<file path="config.mk">
export PLATFORM = asap7
export DESIGN_NAME = clk_div_switch
export DESIGN_NICKNAME = d
export VERILOG_FILES = /design/src/rtl/clk_div_switch_pkg.sv /design/src/rtl/clk_div_switch_phase_cnt.sv /design/src/rtl/clk_div_switch.sv
export SDC_FILE = /design/constraint.sdc
export NUM_CORES = 1
export LEC_CHECK = 0
export ABC_AREA = 1
export BUFFER_PORTS_ARGS = -buffer_cell BUFx2_ASAP7_75t_R
export CAP_MARGIN = 20
export CORE_MARGIN = 1
export CORE_UTILIZATION = 43
export CORNER = TC
export DETAILED_ROUTE_END_ITERATION = 7
export PLACE_DENSITY = 0.76
export SLEW_MARGIN = 25
export SYNTH_ARGS = -nofsm -noshare
export SYNTH_HDL_FRONTEND = slang
export SYNTH_HIERARCHICAL = 1
export SYNTH_MINIMUM_KEEP_SIZE = 0
export SYNTH_SLANG_ARGS = --single-unit
</file>
<file path="constraint.sdc">
# times in ps, capacitances in fF
create_clock -name clk -period 900 [get_ports clk]
set_input_delay 180 -clock clk [delete_from_list [all_inputs] [get_ports clk]]
set_output_delay 180 -clock clk [all_outputs]
set_load 2 [all_outputs]
</file>
<file path="src/rtl/clk_div_switch_pkg.sv">
// -----------------------------------------------------------------------------
// clk_div_switch_pkg
// Shared types and constants for the glitch-free divided-clock switch.
//   state_e  : switch FSM states (START, RUN, PEND, GAP)
//   MIN_DIV  : smallest effective divisor; raw divisors below it are promoted
//   eff_div  : maps a raw programmed divisor onto the effective divisor
// -----------------------------------------------------------------------------
package clk_div_switch_pkg;

  typedef enum logic [1:0] {
    ST_START = 2'd0,  // first edge after reset release
    ST_RUN   = 2'd1,  // free-running on the current channel
    ST_PEND  = 2'd2,  // running, a channel request is latched
    ST_GAP   = 2'd3   // forced-low dead time between old and new source
  } state_e;

  localparam int unsigned MIN_DIV = 2;

  // Divisors 0 and 1 cannot produce both a high and a low phase, so they
  // run as the smallest legal divisor instead.
  function automatic int unsigned eff_div(input int unsigned raw);
    return (raw < MIN_DIV) ? MIN_DIV : raw;
  endfunction

endpackage : clk_div_switch_pkg

</file>
<file path="src/rtl/clk_div_switch_phase_cnt.sv">
// -----------------------------------------------------------------------------
// clk_div_switch_phase_cnt
// Phase counter and output flops for one divided-clock stream.
// A load starts a new period at phase 0 with a freshly latched divisor;
// an advance steps the phase; with neither the outputs are held low and
// the phase is frozen (used for reset release and the dead gap).
//
// Ports:
//   clk, rst    : system clock, synchronous active-high reset
//   load_i      : start a new period using div_i (latched this edge)
//   adv_i       : advance phase by one inside the current period
//   div_i       : raw divisor of the channel to load
//   wrap_o      : current phase is the last of the period (D-1)
//   clk_div_o   : divided clock level (flop output)
//   clk_en_o    : one-cycle pulse on the first cycle of each period
// -----------------------------------------------------------------------------
module clk_div_switch_phase_cnt
  import clk_div_switch_pkg::*;
#(
  parameter int unsigned CNT_W = 8
) (
  input  logic             clk,
  input  logic             rst,
  input  logic             load_i,
  input  logic             adv_i,
  input  logic [CNT_W-1:0] div_i,
  output logic             wrap_o,
  output logic             clk_div_o,
  output logic             clk_en_o
);

  logic [CNT_W-1:0] phase_q, phase_d;
  logic [CNT_W-1:0] d_q, d_d;
  logic             clk_div_q, clk_div_d;
  logic             clk_en_q, clk_en_d;

  logic [CNT_W-1:0] h_cur;   // high-phase length of the running period
  logic [CNT_W-1:0] d_new;   // effective divisor being loaded
  logic [CNT_W-1:0] h_new;   // high-phase length of the period being loaded

  assign h_cur  = d_q >> 1;
  assign d_new  = CNT_W'(eff_div(32'(div_i)));
  assign h_new  = d_new >> 1;
  assign wrap_o = (phase_q == (d_q - CNT_W'(1)));

  always_comb begin
    phase_d   = phase_q;
    d_d       = d_q;
    clk_div_d = 1'b0;
    clk_en_d  = 1'b0;
    if (load_i) begin
      phase_d   = '0;
      d_d       = d_new;
      clk_en_d  = 1'b1;
      clk_div_d = (h_new != '0);
    end else if (adv_i) begin
      phase_d   = phase_q + CNT_W'(1);
      clk_div_d = (phase_d < h_cur);
    end
  end

  always_ff @(posedge clk) begin
    if (rst) begin
      phase_q   <= '0;
      d_q       <= CNT_W'(MIN_DIV);
      clk_div_q <= 1'b0;
      clk_en_q  <= 1'b0;
    end else begin
      phase_q   <= phase_d;
      d_q       <= d_d;
      clk_div_q <= clk_div_d;
      clk_en_q  <= clk_en_d;
    end
  end

  assign clk_div_o = clk_div_q;
  assign clk_en_o  = clk_en_q;

endmodule : clk_div_switch_phase_cnt

</file>
<file path="src/rtl/clk_div_switch.sv">
// -----------------------------------------------------------------------------
// clk_div_switch
// Single-clock divided-clock generator selecting one of NUM_SEL programmable
// divisors. Channel changes take effect only at a period boundary (output
// low), optionally followed by GAP_CYCLES forced-low cycles, so the divided
// clock never shows a runt pulse.
//
// Ports:
//   clk, rst     : system clock, synchronous active-high reset
//   div_i        : packed divisors, channel k at [k*CNT_W +: CNT_W]
//   sel_i        : requested channel (clamped to NUM_SEL-1)
//   sel_valid_i  : request strobe, accepted only while busy_o is low
//   clk_div_o    : divided clock level
//   clk_en_o     : one-cycle pulse on the first cycle of each period
//   cur_sel_o    : channel currently in effect
//   sel_ack_o    : one-cycle pulse when a requested channel takes effect
//   busy_o       : a request is pending or the dead gap is running
// -----------------------------------------------------------------------------
module clk_div_switch
  import clk_div_switch_pkg::*;
#(
  parameter int unsigned NUM_SEL    = 4,
  parameter int unsigned CNT_W      = 8,
  parameter int unsigned GAP_CYCLES = 2,
  parameter int unsigned SEL_W      = $clog2(NUM_SEL)
) (
  input  logic                     clk,
  input  logic                     rst,
  input  logic [NUM_SEL*CNT_W-1:0] div_i,
  input  logic [SEL_W-1:0]         sel_i,
  input  logic                     sel_valid_i,
  output logic                     clk_div_o,
  output logic                     clk_en_o,
  output logic [SEL_W-1:0]         cur_sel_o,
  output logic                     sel_ack_o,
  output logic                     busy_o
);

  localparam bit          HAS_GAP  = (GAP_CYCLES != 0);
  localparam int unsigned GAP_W    = (GAP_CYCLES > 1) ? $clog2(GAP_CYCLES) : 1;
  localparam int unsigned GAP_LOAD = HAS_GAP ? (GAP_CYCLES - 1) : 0;

  state_e           state_q, state_d;
  logic [SEL_W-1:0] req_q, req_d;
  logic [SEL_W-1:0] cur_sel_q, cur_sel_d;
  logic [GAP_W-1:0] gap_q, gap_d;
  logic             ack_q, ack_d;
  logic             busy_q, busy_d;

  logic             wrap;
  logic             load;
  logic             adv;
  logic             switch_sel;
  logic             accept;
  logic [SEL_W-1:0] sel_clamp;
  logic [SEL_W-1:0] load_sel;
  logic [CNT_W-1:0] load_div;
  int unsigned      sel_int;

  // Out-of-range requests (non power-of-two NUM_SEL) map to the top channel.
  always_comb begin
    sel_int   = 32'(sel_i);
    sel_clamp = sel_i;
    if (sel_int > NUM_SEL - 1) sel_clamp = SEL_W'(NUM_SEL - 1);
  end

  assign accept = (state_q == ST_RUN) && sel_valid_i && !busy_q;

  // ---------------------------------------------------------------------------
  // FSM: state register
  // ---------------------------------------------------------------------------
  always_ff @(posedge clk) begin
    if (rst) state_q <= ST_START;
    else     state_q <= state_d;
  end

  // ---------------------------------------------------------------------------
  // FSM: next state
  // A request accepted on a wrap edge only moves RUN->PEND; the wrap itself
  // restarts the old channel, so the switch lands on the following wrap.
  // ---------------------------------------------------------------------------
  always_comb begin
    state_d = state_q;
    unique case (state_q)
      ST_START: state_d = ST_RUN;
      ST_RUN:   if (accept) state_d = ST_PEND;
      ST_PEND: begin
        if (wrap) begin
          if ((req_q == cur_sel_q) || !HAS_GAP) state_d = ST_RUN;
          else                                  state_d = ST_GAP;
        end
      end
      ST_GAP:   if (gap_q == '0) state_d = ST_RUN;
      default:  state_d = ST_START;
    endcase
  end

  // ---------------------------------------------------------------------------
  // FSM: outputs (phase-counter controls and switch strobes)
  // ---------------------------------------------------------------------------
  always_comb begin
    load       = 1'b0;
    adv        = 1'b0;
    ack_d      = 1'b0;
    switch_sel = 1'b0;
    unique case (state_q)
      ST_START: load = 1'b1;
      ST_RUN: begin
        if (wrap) load = 1'b1;
        else      adv  = 1'b1;
      end
      ST_PEND: begin
        if (wrap) begin
          // Same-channel requests skip the gap: the source does not change.
          if ((req_q == cur_sel_q) || !HAS_GAP) begin
            load       = 1'b1;
            ack_d      = 1'b1;
            switch_sel = 1'b1;
          end
        end else begin
          adv = 1'b1;
        end
      end
      ST_GAP: begin
        if (gap_q == '0) begin
          load       = 1'b1;
          ack_d      = 1'b1;
          switch_sel = 1'b1;
        end
      end
      default: ;
    endcase
  end

  assign busy_d   = (state_d == ST_PEND) || (state_d == ST_GAP);
  assign load_sel = switch_sel ? req_q : cur_sel_q;
  assign load_div = div_i[int'(load_sel)*CNT_W +: CNT_W];

  // ---------------------------------------------------------------------------
  // Request latch, current selection and gap counter
  // ---------------------------------------------------------------------------
  always_comb begin
    req_d     = req_q;
    cur_sel_d = cur_sel_q;
    gap_d     = gap_q;
    if (accept)     req_d     = sel_clamp;
    if (switch_sel) cur_sel_d = req_q;
    if ((state_q == ST_PEND) && (state_d == ST_GAP)) gap_d = GAP_W'(GAP_LOAD);
    else if ((state_q == ST_GAP) && (gap_q != '0))   gap_d = gap_q - GAP_W'(1);
  end

  always_ff @(posedge clk) begin
    if (rst) begin
      req_q     <= '0;
      cur_sel_q <= '0;
      gap_q     <= '0;
      ack_q     <= 1'b0;
      busy_q    <= 1'b0;
    end else begin
      req_q     <= req_d;
      cur_sel_q <= cur_sel_d;
      gap_q     <= gap_d;
      ack_q     <= ack_d;
      busy_q    <= busy_d;
    end
  end

  // ---------------------------------------------------------------------------
  // Phase counter / output flops
  // ---------------------------------------------------------------------------
  clk_div_switch_phase_cnt #(
    .CNT_W (CNT_W)
  ) u_phase_cnt (
    .clk       (clk),
    .rst       (rst),
    .load_i    (load),
    .adv_i     (adv),
    .div_i     (load_div),
    .wrap_o    (wrap),
    .clk_div_o (clk_div_o),
    .clk_en_o  (clk_en_o)
  );

  assign cur_sel_o = cur_sel_q;
  assign sel_ack_o = ack_q;
  assign busy_o    = busy_q;

endmodule : clk_div_switch
</file>
After elaboration in Yosys (flattened, before gate mapping)
Index checks and enable logic that the tools add are counted.
{"block": "totals", "ff_bits": 27, "in_bits": 37, "latch_bits": 0, "n_memories": 0, "elab_cells": 54, "ram_bits": 0, "romBits": 0}
{"block": "op_classes", "bitwise_logic": 0, "magnitude_cmp": 2, "reduce_logical": 11, "n_eq_ne": 7, "multipliers": 0, "mux": 20, "n_addsub": 3, "shifts": 1, "div": 0}
{"operator": "$shiftx 32x6->8", "count": 1}
{"operator": "$mux 1", "count": 11}
{"operator": "$mux 2", "count": 5}
{"operator": "$add 8x1->8 const B", "count": 1}
{"operator": "$eq 2x2->1 const B", "count": 4}
{"operator": "$eq 8x8->1", "count": 1}
{"operator": "$lt 8x2->1 const B", "count": 1}
{"operator": "$lt 8x7->1", "count": 1}
{"operator": "$mux 8", "count": 1}
{"operator": "$pmux 2 s4", "count": 1}
{"operator": "$reduce_bool 8->1", "count": 1}
{"operator": "$sub 8x1->8 const B", "count": 1}
{"operator": "$logic_and 1x1->1", "count": 4}
{"operator": "$pmux 1 s4", "count": 1}
{"operator": "$reduce_or 2->1", "count": 2}
{"operator": "$eq 2x1->1 const B", "count": 1}
{"operator": "$eq 2x2->1", "count": 1}
{"operator": "$logic_not 2->1", "count": 1}
{"operator": "$pmux 1 s2", "count": 1}
{"operator": "$reduce_bool 2->1", "count": 1}
{"operator": "$logic_not 1->1", "count": 1}
{"operator": "$logic_or 1x1->1", "count": 1}
{"operator": "$sub 1x1->1 const B", "count": 1}

Logic depth before layout (Yosys ltp)
{"block": "depth", "ltp_word": 10, "depth_mapped": 20}

By module
Netlist, hierarchy kept.
{"module": "clk_div_switch_phase_cnt", "area_each_um2": 18.983, "cells_per_inst": 152, "seq_area_each_um2": 5.249, "n_inst": 1}
{"module": "clk_div_switch", "area_each_um2": 16.446, "cells_per_inst": 154, "seq_area_each_um2": 2.333, "n_inst": 1}

Worst setup path before layout
OpenSTA, ideal clock, no wires.
{"block": "synth_path", "kind": "register to register", "from": "register u_phase_cnt.d_q[1]", "to": "register u_phase_cnt.d_q[0]", "period_less_slack_ps": 514.4, "path_stages_with_launch": 18, "t_arrival_ps": 508.0, "path_buffers": 1, "required_ps": 893.6, "slack_ps": 385.6, "path_cell_list": "DFFHQNx1 -> AND3x1 -> XOR2x2 -> XOR2x2 -> AND3x1 -> NAND2x1 -> NOR3x1 -> OAI21x1 -> NOR3x1 -> AOI21x1 -> NAND2x2 -> BUFx12f -> AOI21x1 -> OAI21x1 -> NAND2x2 -> OR4x1 -> OR4x1 -> AO32x1"}
{"block": "synth_between", "elab_chain_cells": 8, "elab_cells_between_ends": 10}
{"item": "from (decl)", "line_no": "clk_div_switch_phase_cnt.sv:33", "source": "logic [CNT_W-1:0] d_q, d_d;"}
{"item": "from (signal assigned)", "line_no": "clk_div_switch_phase_cnt.sv:65", "source": "d_q <= CNT_W'(MIN_DIV);"}
{"item": "$sub 8x1->8", "line_no": "clk_div_switch_phase_cnt.sv:44", "source": "assign wrap_o = (phase_q == (d_q - CNT_W'(1)));"}
{"item": "$eq 8x8->1", "line_no": "clk_div_switch_phase_cnt.sv:44"}
{"item": "named net wrap", "line_no": "clk_div_switch.sv:50", "source": "logic wrap;"}
{"item": "$mux 1", "line_no": "clk_div_switch.sv:113", "source": "if (wrap) begin"}
{"item": "$pmux 1 s2", "line_no": "clk_div_switch.sv:106", "source": "unique case (state_q)"}
{"item": "$mux 2"}
{"item": "$shiftx 32x6->8", "line_no": "clk_div_switch.sv:137", "source": "assign load_div = div_i[int'(load_sel)*CNT_W +: CNT_W];"}
{"item": "named net load_div[6]", "line_no": "clk_div_switch.sv:57", "source": "logic [CNT_W-1:0] load_div;"}
{"item": "$lt 8x2->1", "line_no": "clk_div_switch_pkg.sv:22", "source": "return (raw < MIN_DIV) ? MIN_DIV : raw;"}
{"item": "$mux 8", "line_no": "clk_div_switch_pkg.sv:22"}
The timed path passes the listed nets, and every way through them passes these cells.
A chain may end at the register's enable or synchronous reset.

Worst setup path after layout
{"block": "layout_path", "from": "register u_phase_cnt.phase_q[1]", "to": "register u_phase_cnt.d_q[0]"}
{"block": "layout_between", "elab_chain_cells": 7, "elab_cells_between_ends": 9}
{"item": "from (decl)", "line_no": "clk_div_switch_phase_cnt.sv:32", "source": "logic [CNT_W-1:0] phase_q, phase_d;"}
{"item": "from (signal assigned)", "line_no": "clk_div_switch_phase_cnt.sv:69", "source": "phase_q <= phase_d;"}
{"item": "$eq 8x8->1", "line_no": "clk_div_switch_phase_cnt.sv:44"}
{"item": "named net wrap", "line_no": "clk_div_switch.sv:50"}
{"item": "$mux 1", "line_no": "clk_div_switch.sv:113"}
{"item": "$pmux 1 s2", "line_no": "clk_div_switch.sv:106"}
{"item": "$mux 2"}
{"item": "$shiftx 32x6->8", "line_no": "clk_div_switch.sv:137"}
{"item": "named net load_div[6]", "line_no": "clk_div_switch.sv:57"}
{"item": "$lt 8x2->1", "line_no": "clk_div_switch_pkg.sv:22"}
{"item": "$mux 8", "line_no": "clk_div_switch_pkg.sv:22"}
The timed path passes the listed nets, and every way through them passes these cells.

==> results.md <==
- Post-cts resize count: 0
- Gr usage total: 0.0605
- Die width: 11.1 µm
- Multi-input logic area: 23.0 µm²
- HP Class: reg -> reg
- Clock network latency to the later pin of the worst-skew pair: 54 ps
- Via count: 2407
- Leakage: 31.1 nW
- Reg2reg start: u_phase_cnt/phase_q[1]
- Final Hold Vio Count: 0
- CP Class: reg -> reg
- Synth async-reset ratio: 0
- Cell count after synthesis: 306
- Register-to-register setup slack: 344 ps
- Clock Tree Buf Depth: 2
- Tmin final: 556 ps
- Main combinational cell family by area after synthesis: compound AO/OA/AOI/OAI gates
- Grt ovf: 0
- Clock tree from TritonCTS: done
- DRT iter0 DRCs: 45
- Final instance area: 39.0 µm²
- Die H: 11.1 µm
- Worst slew pin tran: 192 ps
- Vias in the first global route: 2376
- Seq/Total Area, Yosys: 0.214
- RD Place Congestion: 0.539
- Max Clock Skew: 7.16 ps
- Worst setup path end: u_phase_cnt/d_q[0]
- Slowest cell on the critical path: DFFHQNx1
- Cell with the most instances after synthesis: INVx1
- Final #Nets: 378
- Total chip power: 0.103 mW
- Initial DRT Pass Iterations: 3
- Post-synthesis simple-gate area fraction: 0.231
- Part of the power in registers: 0.418
- Crit. End Element: register
- CP required: 957 ps
- WL M2: 231 µm
- Area Overhead vs Synth: 9.96%
- Largest net degree at the start of global routing: 18
- Core Region: 80.4 µm²
- Power share of the clock group: 0.146
- Crit path max fanout: 17
- Sw Pwr: 0.0396 mW
- Setup Buffers After CTS: 0
- Final wirelength: 573 µm
- Peak supply drop: 0.742 mV
- Reg2reg path depth: 16
- Final cell count without fillers: 406
- #FFs+latches synth: 26
- Remaining antenna violation count: 0
- Vias/cell: 5.93
- M4 wire length: 51 µm
- Global-route wire length before repair: 1.01 mm
- Synth cell count leaders: INVx1 (67), AOI21x1 (43), OAI21x1 (31)
- Max Slew Vio Count: 0
- Yosys top cell area share: 0.214
- Area leader, netlist: DFFHQNx1
- Num Clock Sinks: 26
- Hold Path Cell Cnt: 1
- Adder-cell share of the synthesized area: 0.00370
- DR WL M3: 274 µm
- Synthesized Nets: 343
- Status: finished clean
- Row count: 33
- Die area: 123 µm²
- IO Count: 43
- Dpl cells: 402
- Fmax: 1.80 GHz
- Yosys warns: 33
- P per Cell Area: 2640 mW/mm²
- Initial Utilization: 0.441
- Max Cap Violations: 0
- Xor/xnor share of the synthesized area: 0.0691
- Int Pwr: 0.0633 mW
- Top_reg_cell synth: DFFHQNx1
- Comb power frac: 0.436
- Unrepaired setup endpoints after global routing: no
- Total of fill cells in the finished design: 448
- Cell Chain, Critical Path: XNOR2x2 -> NOR2x1 -> AO21x1 -> AND3x1 -> NAND2x1 -> NOR3x1 -> OAI21x1 -> NOR3x1 -> AOI21x1 -> NAND2x2 -> AOI21x1 -> OAI21x1 -> NAND2x2 -> OR4x1 -> OR4x1 -> AO32x1
- Synthesized area: 35.4 µm²
- Post-DP Area: 38.7 µm²
- CP max stage delay: 91 ps
- CTS Buf Count: 3
- Setup crit start kind: register
- Antenna fix cells: 0
- Clk pin slew, worst setup/hold paths: 50 ps
- Post-synth cell types: 32
- Crit path arrival time: 613 ps
- Final period util: 0.617
- Reg area: 7.58 µm²
- Share of cells above drive strength 1: 0.276
- Final Core Density: 0.485
- Hpwl dp: 488 µm
- Top cells by area, synth: DFFHQNx1 (21%), AOI21x1 (14%), OAI21x1 (10%)
- Sw frac: 0.385
- Slew headroom: 0.400
- Root Driver: BUFx2
- DR DRC count: 0
- Post-CTS Hold Buffers: 0
- Syn_area_per_cell: 0.116 µm²
- I/O Buffers: 42
- WL per Instance: 1.41 µm
- H-Tree Depth: 1
- Compound-cell area share of the yosys netlist: 0.345
- Crit. Startpoint: u_phase_cnt/phase_q[1]
- Crit Reg-Reg Endpoint: u_phase_cnt/d_q[0]
- Setup TNS: 0 ps
- Setup violations, final: 0
- Hold wc startpoint: gap_q
==> stage by stage <==
stage,hold WS (ps),setup slack (ps)
after detailed placement,57.6,348
after floorplan,54.5,386
after global routing,57.7,328
after CTS,56.4,347
final,55.9,344
after global placement,56.8,358
==> worst min path at each step <==
stage	endpoint	slack (ps)
detailed placement	gap_q	58
finish	gap_q	56
global route	gap_q	58
floorplan	gap_q	55
global placement	gap_q	57
CTS	gap_q	56
==> critical path: cells and delay by family, from the launching register on <==
family | cells | cell delay [ps]
flops | 1 | 91
compound gates | 6 | 160
xor+xnor | 1 | 50
simple gates | 9 | 251
==> placed cells by master (no fill, tap or decap) <==
cell type  Yosys  routed
AND2x2         3       3
AND3x1         9       9
AO21x1        13      13
AO22x1         6       6
AO32x1         1       1
AOI21x1       43      43
BUFx2          3      45
DFFHQNx1      26      26
INVx1         67      67
INVx2          1       1
INVx3          0       1
INVx6          1       1
MAJx2          1       1
NAND2x1       17      17
NAND2x2       11      11
NAND3x1        2       2
NAND3x2        2       2
NOR2x1        18      18
NOR2x2         2       2
NOR3x1         5       5
OA211x2        2       2
OA21x2        13      13
OAI21x1       31      31
OR3x1          3       3
OR4x1          2       2
XNOR2x2        2       2
XOR2x1         3       3
XOR2x2        10      10
==> state kept, by name, summed over array words and instances, names as in the netlist <==
signal,flops
u_phase_cnt/clk_div_o,1
gap_q,1
state_q,1
u_phase_cnt/d_q,8
req_q,2
busy_o,1
sel_ack_o,1
cur_sel_o,2
u_phase_cnt/clk_en_o,1
u_phase_cnt/phase_q,8
==> power groups by stage <==
stage / Combinational [mW] / Clock, mW / Sequential, mW
after floorplan: 0.0420 / 0 / 0.0435
after global placement: 0.0448 / 0 / 0.0446
after detailed placement: 0.0452 / 0 / 0.0446
after CTS: 0.0453 / 0.0151 / 0.0430
after global routing: 0.0474 / 0.0161 / 0.0433
final: 0.0449 / 0.0151 / 0.0430
==> cell type report <==
class	instances	area share
clock inverters	1	0.00187
repair buffers	42	0.0786
clock buffers	3	0.00561
multi-input cells	199	0.590
flip-flops and latches	26	0.195
well taps	66	0.0494
inverters	69	0.0797
==> cells by family (layout without fill, tap and decap cells) <==
group | after synthesis | count (layout)
flip-flops | 26 | 26
buffers and inverters | 81 | 115
AO/OA/AOI/OAI | 109 | 109
XOR/XNOR | 15 | 15
AND/OR/NAND/NOR | 74 | 74
adder cells (fa/ha/maj) | 1 | 1
==> metal layers <==
metal / part of all wire / track usage / vias up
M2: 0.40 / 0.137 / 1256
M1: - / - / 1044
M7: 0 / 0 / -
M4: 0.089 / 0.0243 / 19
M6: 0 / 0 / 0
M3: 0.48 / 0.119 / 88
M5: 0.028 / 0.0143 / 0
Note: power is estimated with default switching activity, not from simulation.
